### src/rtl/patch_row_reducer_n_pkg.sv
// patch_row_reducer_n_pkg
//   Shared definitions for the parametrised patch row reducer and the config
//   writer that packs its config word.
//   - state_t       : reducer FSM encoding
//   - clog2         : ceiling log2 usable in parameter expressions
//   - owner_width   : owner field width, never below 1 bit
//   - start_col_lsb : bit offset of the start column field
//   - weight_lsb    : bit offset of weight[r][c]
package patch_row_reducer_n_pkg;

   typedef enum logic [2:0] {
      ST_IDLE     = 3'd0,
      ST_WAIT_COL = 3'd1,
      ST_ACCUM    = 3'd2,
      ST_DRAIN    = 3'd3,
      ST_SUM_RDY  = 3'd4
   } state_t;

   function automatic int clog2(input int value);
      int result;
      result = 0;
      for (int v = value - 1; v > 0; v = v >> 1) begin
         result = result + 1;
      end
      return result;
   endfunction

   function automatic int owner_width(input int n_reducer);
      int w;
      w = clog2(n_reducer);
      return (w < 1) ? 1 : w;
   endfunction

   function automatic int start_col_lsb(input int owner_w);
      return owner_w;
   endfunction

   // Weights are packed row-major: all columns of row 0, then row 1, ...
   function automatic int weight_lsb(input int owner_w, input int n_col_size,
                                     input int patch_size, input int fp_size,
                                     input int r, input int c);
      return owner_w + n_col_size + (r * patch_size + c) * fp_size;
   endfunction

endpackage

### src/rtl/patch_row_reducer_n_patch_column_mac.sv
// patch_column_mac
//   Stage 1 of the reducer: N_ROW masked multipliers whose products are
//   registered on the edge that accepts a column beat, plus a valid bit.
//   Ports:
//     dram_clk, reset (async, active-high), flush (sync abort)
//     beat_valid : an accepted beat is present this cycle
//     row_mask   : per-row enable; disabled rows contribute 0
//     pix        : N_ROW pixels, row r at [r*FP_SIZE +: FP_SIZE]
//     weight     : N_ROW weights for the current column, same packing
//     prod       : registered products, row r at [r*2*FP_SIZE +: 2*FP_SIZE]
//     prod_valid : prod holds a beat not yet accumulated
module patch_column_mac #(
   parameter int N_ROW   = 2,
   parameter int FP_SIZE = 16
)(
   input  logic                         dram_clk,
   input  logic                         reset,
   input  logic                         flush,
   input  logic                         beat_valid,
   input  logic [N_ROW-1:0]             row_mask,
   input  logic [N_ROW*FP_SIZE-1:0]     pix,
   input  logic [N_ROW*FP_SIZE-1:0]     weight,
   output logic [N_ROW*2*FP_SIZE-1:0]   prod,
   output logic                         prod_valid
);

   localparam int PROD_W = 2 * FP_SIZE;

   logic [N_ROW*PROD_W-1:0] prod_next;

   always_comb begin
      prod_next = '0;
      for (int r = 0; r < N_ROW; r++) begin
         if (row_mask[r]) begin
            prod_next[r*PROD_W +: PROD_W] =
               PROD_W'(pix[r*FP_SIZE +: FP_SIZE]) * PROD_W'(weight[r*FP_SIZE +: FP_SIZE]);
         end
      end
   end

   always_ff @(posedge dram_clk or posedge reset) begin
      if (reset) begin
         prod       <= '0;
         prod_valid <= 1'b0;
      end else if (flush) begin
         prod_valid <= 1'b0;
      end else begin
         prod_valid <= beat_valid;
         if (beat_valid) begin
            prod <= prod_next;
         end
      end
   end

endmodule

### src/rtl/patch_row_reducer_n.sv
// patch_row_reducer_n
//   Reduces an N_ROW x PATCH_SIZE pixel patch to one weighted sum. Each row
//   is enabled by a mask latched with the config. Column beats are matched
//   against start_col + n_col (wrapping at 2^N_COL_SIZE); non-matching beats
//   are ignored. Two-stage pipeline: masked products (patch_column_mac),
//   then adder tree + accumulate.
//
//   Handshakes: a transfer happens on a rising dram_clk edge where both
//   valid and ready are 1. init_ready is 1 only in IDLE; sum_valid is 1
//   only in SUM_RDY and is a pure function of the state register, so it
//   never depends combinationally on sum_ready. sum/sum_nrow stay stable
//   while sum_valid is high. flush overrides every handshake.
//
//   Ports:
//     dram_clk, reset (async, active-high), flush (sync abort)
//     init_valid/init_ready, row_mask, config_data : config channel
//     l_col, pix_valid, pix                        : column pixel stream
//     owner_reducer, busy                          : status
//     sum_valid/sum_ready, sum, sum_nrow           : result channel
//     fsm_state                                    : FSM state for debug
module patch_row_reducer_n
   import patch_row_reducer_n_pkg::*;
#(
   parameter int APP_DATA_WIDTH        = 256,
   parameter int PATCH_SIZE            = 6,
   parameter int N_ROW                 = 2,
   parameter int N_COL_SIZE            = 12,
   parameter int N_PATCH_REDUCER       = 4,
   parameter int PATCH_REDUCER_INVALID = 0,
   parameter int FP_SIZE               = 16,
   localparam int OWNER_W  = owner_width(N_PATCH_REDUCER),
   localparam int ACC_SIZE = 2 * FP_SIZE + clog2(N_ROW * PATCH_SIZE),
   localparam int NROW_W   = (clog2(N_ROW + 1) < 1) ? 1 : clog2(N_ROW + 1)
)(
   input  logic                       dram_clk,
   input  logic                       reset,
   input  logic                       flush,
   input  logic                       init_valid,
   output logic                       init_ready,
   input  logic [N_ROW-1:0]           row_mask,
   input  logic [APP_DATA_WIDTH-1:0]  config_data,
   input  logic [N_COL_SIZE-1:0]      l_col,
   input  logic                       pix_valid,
   input  logic [N_ROW*FP_SIZE-1:0]   pix,
   output logic [OWNER_W-1:0]         owner_reducer,
   output logic                       busy,
   output logic                       sum_valid,
   input  logic                       sum_ready,
   output logic [ACC_SIZE-1:0]        sum,
   output logic [NROW_W-1:0]          sum_nrow,
   output logic [2:0]                 fsm_state
);

   localparam int PROD_W   = 2 * FP_SIZE;
   localparam int NC_W     = (clog2(PATCH_SIZE + 1) < 1) ? 1 : clog2(PATCH_SIZE + 1);
   localparam int W_BITS   = N_ROW * PATCH_SIZE * FP_SIZE;
   localparam int W_LSB    = weight_lsb(OWNER_W, N_COL_SIZE, PATCH_SIZE, FP_SIZE, 0, 0);
   localparam int CFG_USED = W_LSB + W_BITS;

   state_t                    state, state_next;
   logic [N_COL_SIZE-1:0]     start_col;
   logic [W_BITS-1:0]         weights;
   logic [N_ROW-1:0]          mask_q;
   logic [NC_W-1:0]           n_col;
   logic [ACC_SIZE-1:0]       acc;
   logic [NROW_W-1:0]         nrow_q;
   logic [NROW_W-1:0]         mask_pop;
   logic [N_COL_SIZE-1:0]     exp_col;
   logic                      in_match_state;
   logic                      is_last;
   logic                      beat_accept;
   logic                      init_fire;
   logic                      sum_fire;
   logic [N_ROW*FP_SIZE-1:0]  col_weight;
   logic [N_ROW*PROD_W-1:0]   prod;
   logic                      prod_valid;
   logic [ACC_SIZE-1:0]       tree;

   generate
      if (APP_DATA_WIDTH > CFG_USED) begin : g_cfg_spare
         logic unused_cfg_bits;
         assign unused_cfg_bits = ^config_data[APP_DATA_WIDTH-1:CFG_USED];
      end
   endgenerate

   // Column matching: the expected column wraps naturally at the field width.
   assign exp_col        = start_col + N_COL_SIZE'(n_col);
   assign in_match_state = (state == ST_WAIT_COL) || (state == ST_ACCUM);
   assign is_last        = (n_col == NC_W'(PATCH_SIZE - 1));
   assign beat_accept    = !flush && in_match_state && pix_valid && (l_col == exp_col);
   assign init_fire      = !flush && (state == ST_IDLE) && init_valid;
   assign sum_fire       = !flush && (state == ST_SUM_RDY) && sum_ready;

   // n_col reaches PATCH_SIZE only after the last beat; clamp the select
   // so it never indexes outside the weight store.
   always_comb begin
      int col_idx;
      col_idx    = (int'(n_col) < PATCH_SIZE) ? int'(n_col) : 0;
      col_weight = '0;
      for (int r = 0; r < N_ROW; r++) begin
         col_weight[r*FP_SIZE +: FP_SIZE] = weights[(r*PATCH_SIZE + col_idx)*FP_SIZE +: FP_SIZE];
      end
   end

   always_comb begin
      mask_pop = '0;
      for (int r = 0; r < N_ROW; r++) begin
         mask_pop = mask_pop + NROW_W'(row_mask[r]);
      end
   end

   patch_column_mac #(
      .N_ROW   (N_ROW),
      .FP_SIZE (FP_SIZE)
   ) u_mac (
      .dram_clk   (dram_clk),
      .reset      (reset),
      .flush      (flush),
      .beat_valid (beat_accept),
      .row_mask   (mask_q),
      .pix        (pix),
      .weight     (col_weight),
      .prod       (prod),
      .prod_valid (prod_valid)
   );

   // Stage 2 adder tree across rows.
   always_comb begin
      tree = '0;
      for (int r = 0; r < N_ROW; r++) begin
         tree = tree + ACC_SIZE'(prod[r*PROD_W +: PROD_W]);
      end
   end

   always_comb begin
      state_next = state;
      case (state)
         ST_IDLE: begin
            if (init_valid) state_next = ST_WAIT_COL;
         end
         ST_WAIT_COL, ST_ACCUM: begin
            if (beat_accept) state_next = is_last ? ST_DRAIN : ST_ACCUM;
         end
         // Hold until stage 1 is empty, i.e. the last product has been
         // folded into acc; sum is then final when sum_valid rises.
         ST_DRAIN: begin
            if (!prod_valid) state_next = ST_SUM_RDY;
         end
         ST_SUM_RDY: begin
            if (sum_ready) state_next = ST_IDLE;
         end
         default: state_next = ST_IDLE;
      endcase
      if (flush) state_next = ST_IDLE;
   end

   always_ff @(posedge dram_clk or posedge reset) begin
      if (reset) begin
         state <= ST_IDLE;
      end else begin
         state <= state_next;
      end
   end

   always_ff @(posedge dram_clk or posedge reset) begin
      if (reset) begin
         start_col     <= '0;
         weights       <= '0;
         mask_q        <= '0;
         n_col         <= '0;
         acc           <= '0;
         nrow_q        <= '0;
         owner_reducer <= OWNER_W'(PATCH_REDUCER_INVALID);
      end else if (flush) begin
         n_col         <= '0;
         acc           <= '0;
         owner_reducer <= OWNER_W'(PATCH_REDUCER_INVALID);
      end else if (init_fire) begin
         owner_reducer <= config_data[OWNER_W-1:0];
         start_col     <= config_data[start_col_lsb(OWNER_W) +: N_COL_SIZE];
         weights       <= config_data[W_LSB +: W_BITS];
         mask_q        <= row_mask;
         nrow_q        <= mask_pop;
         n_col         <= '0;
         acc           <= '0;
      end else begin
         if (beat_accept) n_col <= n_col + NC_W'(1);
         if (prod_valid)  acc   <= acc + tree;
         if (sum_fire)    owner_reducer <= OWNER_W'(PATCH_REDUCER_INVALID);
      end
   end

   assign init_ready = (state == ST_IDLE);
   assign busy       = (state != ST_IDLE);
   assign sum_valid  = (state == ST_SUM_RDY);
   assign sum        = acc;
   assign sum_nrow   = nrow_q;
   assign fsm_state  = state;

endmodule
### config.mk
export PLATFORM = ihp-sg13g2
export DESIGN_NAME = patch_row_reducer_n
export DESIGN_NICKNAME = d
export VERILOG_FILES = /design/src/rtl/patch_row_reducer_n_pkg.sv /design/src/rtl/patch_row_reducer_n_patch_column_mac.sv /design/src/rtl/patch_row_reducer_n.sv
export SDC_FILE = /design/constraint.sdc
export NUM_CORES = 2
export LEC_CHECK = 0
export ABC_AREA = 1
export BUFFER_PORTS_ARGS = -buffer_cell sg13g2_buf_1
export CORE_MARGIN = 20
export CORE_UTILIZATION = 55
export CTS_CLUSTER_SIZE = 6
export DETAILED_ROUTE_END_ITERATION = 6
export PLACE_DENSITY = 0.77
export SYNTH_ARGS = -nofsm -noshare
export SYNTH_HDL_FRONTEND = slang
export SYNTH_HIERARCHICAL = 1
export SYNTH_SLANG_ARGS = --single-unit
export TNS_END_PERCENT = 10
### constraint.sdc
create_clock -name dram_clk -period 5.33 [get_ports dram_clk]
set_input_delay 1.066 -clock dram_clk [delete_from_list [all_inputs] [get_ports dram_clk]]
set_output_delay 1.066 -clock dram_clk [all_outputs]
set_load 0.01 [all_outputs]
---- Word level (Yosys, flattened, before mapping) ----
Cells that the tools add are included.
word-level totals
  word-level logic and storage cells ...... 70
  output and inout port bits .............. 46
  register bits after elaboration ......... 317
cells by class
  mux-type cells .......................... 20
  shift-type cells ........................ 2
  bitwise operators ....................... 1
  equal/unequal tests ..................... 10
  $lt $le $gt $ge ......................... 1
  add/sub/neg operators ................... 6
  reductions and logical operators ........ 18
  multiply operators ...................... 2
operator list
  kind                                            number
  indexed part select 192 x 8 -> 16 bit           1
  indexed part select 192 x 9 -> 16 bit           1
  2-to-1 mux 36 bit                               3
  multiplier 16 x 16 -> 32 bit                    2
  2-to-1 mux 32 bit                               2
  adder 36 x 33 -> 36 bit                         1
  adder 32 x 32 -> 33 bit                         1
  2-to-1 mux 3 bit                                9
  adder 12 x 3 -> 12 bit                          1
  == test 12 bit                                  1
  case mux 3 bit (4 select lines)                 1
  nonzero test 3 bit                              4
  logical AND 1 bit                               7
  == test 3 x 2 -> 1 bit (second input constant)  2
  == test 3 bit (second input constant)           2
  2-to-1 mux 2 bit                                3
  != test 3 x 2 -> 1 bit (second input constant)  2
  != test 3 bit (second input constant)           2
  adder 3 x 3 -> 4 bit (first input constant)     1
  AND reduction 2 bit                             2
  AND reduction 4 bit                             1
  adder 3 x 1 -> 3 bit (second input constant)    1
  == test 3 x 1 -> 1 bit (second input constant)  1
  zero test 3 bit                                 1
  7 further kinds                                 8

---- Depth between registers and ports, before layout ----
  depth in word-level cells ............... 8
  gate-level depth with buffers ........... 60
  mapped depth without buffers ............ 54

---- By module ----
The synthesis kept the hierarchy.
modules (own cells, without submodules)
  module               cells each  sequential area each (um^2)  area each (um^2)  instances
  patch_column_mac     3936        3184.3                       40342.4           1
  patch_row_reducer_n  1618        12345.2                      25014.6           1

---- Least setup slack after synthesis ----
OpenSTA, ideal clock, no wires.
  kind .................................... reg2reg
  from .................................... reg n_col[1]
  to ...................................... reg u_mac.prod[63]
  cell stages (with the launch flop) ...... 44
  arrival time ............................ 4300 ps
  slack ................................... 913 ps
  clock period less this slack ............ 4417 ps
  setup time .............................. 116 ps
  cells stage by stage .................... dfrbpq_1 -> buf_1 -> inv_1 -> nor2_1 -> buf_1 -> inv_1 -> buf_1 -> buf_1 -> nand3_1 -> a221oi_1 -> buf_16 -> buf_8 -> nand2_1 -> xnor2_1 -> nor2_1 -> a21oi_1 -> xor2_1 -> xor2_1 -> (+8 left out) -> nand2b_1 -> nor2b_1 -> nand4_1 -> nand2_2 -> nand2_2 -> nand2_2 -> nand2_2 -> nand2_2 -> nand2_2 -> nand2_2 -> nand4_1 -> nand2_2 -> nand3_1 -> nand2_2 -> nand2_2 -> nand2_1 -> nand2_2 -> nand2_1
on the way
  longest elaborated chain between the ends .. 6
  elaborated cells between the ends (all ways) .. 10
  classes of those cells .................. add/sub: 2; mul: 1; order compare: 1; eq/ne: 1; shift: 1; mux: 2; reduce/logical: 2
ends and longest elaborated chain
  what                                     RTL line                                    source
  from (decl)                              patch_row_reducer_n.sv:64                   logic [NC_W-1:0] n_col;
  from (signal assigned)                   patch_row_reducer_n.sv:187                  if (beat_accept) n_col <= n_col + NC_W'(1);
  less-than comparator 3 bit               patch_row_reducer_n.sv:98                   col_idx = (int'(n_col) < PATCH_SIZE) ? int'(n_col) : 0;
  2-to-1 mux 3 bit *                       patch_row_reducer_n.sv:98
  adder 3 x 3 -> 4 bit *                   patch_row_reducer_n.sv:101                  col_weight[r*FP_SIZE +: FP_SIZE] = weights[(r*PATCH_SIZE + col_idx)*FP_SIZE +: FP_SIZE];
  indexed part select 192 x 9 -> 16 bit *  patch_row_reducer_n.sv:101
  net col_weight[22]                       patch_row_reducer_n.sv:74                   logic [N_ROW*FP_SIZE-1:0] col_weight;
  multiplier 16 x 16 -> 32 bit *           patch_row_reducer_n_patch_column_mac.sv:36  PROD_W'(pix[r*FP_SIZE +: FP_SIZE]) * PROD_W'(weight[r*FP_SIZE +: FP_SIZE]);
  2-to-1 mux 32 bit *                      patch_row_reducer_n_patch_column_mac.sv:34  if (row_mask[r]) begin
  to (signal assigned)                     patch_row_reducer_n_patch_column_mac.sv:50  prod <= prod_next;
  to (decl)                                patch_row_reducer_n_patch_column_mac.sv:23  output logic [N_ROW*2*FP_SIZE-1:0] prod,
The timed path passes the listed nets; every way through them passes the cells marked *.
A chain may end at the register's enable or synchronous reset.

---- Worst setup path in the final report ----
  from .................................... reg n_col[1]
  to ...................................... reg u_mac.prod[31]
on the way
  longest elaborated chain between the ends .. 5
  elaborated cells between the ends (all ways) .. 9
  classes of those cells .................. add/sub: 1; mul: 1; order compare: 1; eq/ne: 1; shift: 1; mux: 2; reduce/logical: 2
ends and longest elaborated chain
  what                                     RTL line
  less-than comparator 3 bit               patch_row_reducer_n.sv:98
  2-to-1 mux 3 bit *                       patch_row_reducer_n.sv:98
  indexed part select 192 x 8 -> 16 bit *  patch_row_reducer_n.sv:101
  net col_weight[12]                       patch_row_reducer_n.sv:74
  multiplier 16 x 16 -> 32 bit *           patch_row_reducer_n_patch_column_mac.sv:36
  2-to-1 mux 32 bit *                      patch_row_reducer_n_patch_column_mac.sv:34
Marks and branches as above.

==> impl_results.md <==
* Final WL at 138 mm
* Inserted Diodes at 0
* Maximum number of pins on one net before global-route repair at 9
* Worst min path class: flip-flop to flip-flop
* Fraction of the yosys area taken by sequential cells at 23.8%
* RePlAce Congestion at 0.517
* FF+latch count, synth at 317
* WP data required at 5510 ps
* GR Util All Layers at 11.8%
* CTS max path bufs at 3
* Status: completed
* Clock Latency Late Sink at 300 ps
* Initial antenna violation count at 0
* CTS Sinks at 317
* Congestion Overflow GR at 0
* Crit path max-delay cell type: dfrbpq_2
* Syn_nets at 5862
* Reg2Reg Setup Slack at 350 ps
* Worst-Margin Slew at 500 ps
* Buffers added on ports at 303
* Metal3 wire len at 60.5 mm
* Post-synth top area share at 23.8%
* Avg Cell Area, Syn at 11.8 sq um
* Largest cells by area after synthesis: dfrbpq_1 24%, nand2_1 13%, xnor2_1 9.9%, xor2_1 9.2%, inv_1 5.6%
* Die W at 385 microns
* Core area at 0.117 sq mm
* Area grow syn2layout at 7.36%
* Slew Viols, Final at 0
* Commonest cells in the netlist: 1203 x nand2_1, 676 x inv_1, 447 x xnor2_1
* Cells after synthesis at 5554
* # setup viols final at 0
* CP max FO at 8
* Max cap viols at 0
* Routed vias/inst at 5.77
* Layout cell share with drive strength beyond 1 at 5.18%
* Antenna-violating nets left at 0
* Critical path endpoint category: flip-flop
* DRT Metal2 WL at 70.9 mm
* Via count at 34885
* Post-DP HPWL at 118 mm
* Worst Skew at 26.8 ps
* First-pass GRT wire length at 213 mm
* Routed wire length on Metal4 at 6.45 mm
* Period utilisation layout at 93.4%
* Most used DFF post-synth: dfrbpq_1
* Final net count at 6347
* Top-level I/O count at 354
* Avg WL per Cell at 22.8 microns
* DRC Markers at 0
* Pins over their fanout limit at 0
* Fmax at 201 MHz
* Total CTS buffers at 62
* Count of cell types in the netlist at 36
* Final Hold Fails at 0
* Hold buffer count at cts at 0
* Fillers at 6588
* Count leader, synth: nand2_1
* CP arrival at 5160 ps
* Drt first pass iters at 5
* RSZ-0062 raised after global routing: true
* Slowest stage delay, CP at 230 ps
* Clk slew on worst S/H paths at 20 ps
* Initial Utilization at 55.8%
* Crit path launch type: flip-flop
* Initial DRC Count at 1857
* Minimum clock period at 4980 ps
* CTS tree: done
* Cell Area, Synth at 0.0654 sq mm
* DIE HEIGHT at 385 microns
* DR top layer: Metal5
* Leading area contributor after synthesis: dfrbpq_1
* Max-slew headroom at 80.1%
* H-tree depth at 3
* Util after Layout at 59.9%
* Number of global-route vias before repair at 33438
* Root buffer cell: buf_16
* Synth warn at 4
* Crit-path most repeated cell: nand2_2
* Area of the die at 0.148 sq mm
* WS Path Type: flip-flop to flip-flop
* Tap cells at 0
* Rows at 90
* Setup Total Neg Slack at 0 ps
[sequential cells by signal, summed over array words and instances, names as in the netlist]
register,count
fsm_state,3
mask_q,2
n_col,3
owner_reducer,2
start_col,12
sum,36
sum_nrow,2
u_mac/prod,64
u_mac/prod_valid,1
weights,192
[timing repair]
| item | CTS | global route |
|---|---|---|
| setup buffers | 0 | 19 |
| resized for setup | 0 | 42 |
| endpoints found under the setup margin | 0 | 16 |
[critical path: cells and delay by family, from the launching register on]
kind	cells	cell delay [ps]
AOI/OAI and AO/OA	4	460
buffers and inverters	6	890
DFF	1	230
and+or+nand+nor	22	1720
xor gates and xnor gates	10	1560
[through the flow]
step	setup slack, ps	cells	hold slack (ps)	area (sq um)
after floorplan	913	5554	267	65400
after global placement	305	5956	286	67000
after detailed placement	203	5956	294	67000
after CTS	161	6022	301	69900
after global routing	-39.9	6041	312	70200
final	353	6041	298	70200
[cells in the final DEF (no fill, tap or decap), drive strengths merged]
| master | netlist | routed |
|---|---|---|
| nand2 | 1348 | 1348 |
| buf | 238 | 724 |
| inv | 688 | 689 |
| xnor2 | 447 | 447 |
| xor2 | 413 | 413 |
| nor2 | 384 | 384 |
| o21ai | 372 | 372 |
| dfrbpq | 317 | 317 |
| a21oi | 317 | 317 |
| nand3 | 256 | 256 |
| nand2b | 185 | 185 |
| nor2b | 157 | 157 |
| mux2 | 102 | 102 |
| and2 | 98 | 98 |
| a21o | 70 | 70 |
| a221oi | 45 | 45 |
| a22oi | 37 | 37 |
| nor3 | 35 | 35 |
| nand3b | 20 | 20 |
| or2 | 11 | 11 |
| nand4 | 7 | 7 |
| and3 | 4 | 4 |
| nor4 | 3 | 3 |
[layer usage]
metal   up-vias  GRT usage [%]
Metal1    18570              -
Metal2    15346           28.5
Metal3      960           19.2
Metal4        9          0.291
Metal5        -         0.0321
[layout make-up]
| type | instances | area, sq um | share of cell area [%] |
|---|---|---|---|
| sequential | 317 | 15500 | 22.1 |
| clock buffer | 65 | 2950 | 4.20 |
| multi-input combinational | 4311 | 42900 | 61.1 |
| clock inverter | 1 | 5.44 | 0.00776 |
| inverter | 688 | 3780 | 5.39 |
| timing repair buffer | 659 | 5000 | 7.13 |
[cells by family (layout without fill, tap and decap cells)]
kind of cell           Yosys count  after routing  share of synthesized area, %
AO/OA/AOI/OAI                  841            841                          12.6
XOR/XNOR                       860            860                          19.1
buffers and inverters          926           1413                          10.6
flip-flops                     317            317                          23.8
multiplexers                   102            102                          2.83
AND/OR/NAND/NOR               2508           2508                          31.1
[path summary, 6_finish.rpt]
check,startpoint,to,depth (start not counted)
max reg2reg,n_col[1]$_DFFE_PP0P_,u_mac/prod[31]$_DFFE_PP0P_,42
min in group asynchronous,reset,u_mac/prod_valid$_DFF_PP0_,2
max,n_col[1]$_DFFE_PP0P_,u_mac/prod[31]$_DFFE_PP0P_,42
min,owner_reducer[0]$_DFFE_PP0P_,owner_reducer[0]$_DFFE_PP0P_,2
min reg2reg,owner_reducer[0]$_DFFE_PP0P_,owner_reducer[0]$_DFFE_PP0P_,2
max in group asynchronous,reset,weights[149]$_DFFE_PP0P_,7
Power is left out: the tool's default activity adds up to more than one toggle a clock period on the data nets, which glitch-free logic cannot reach.
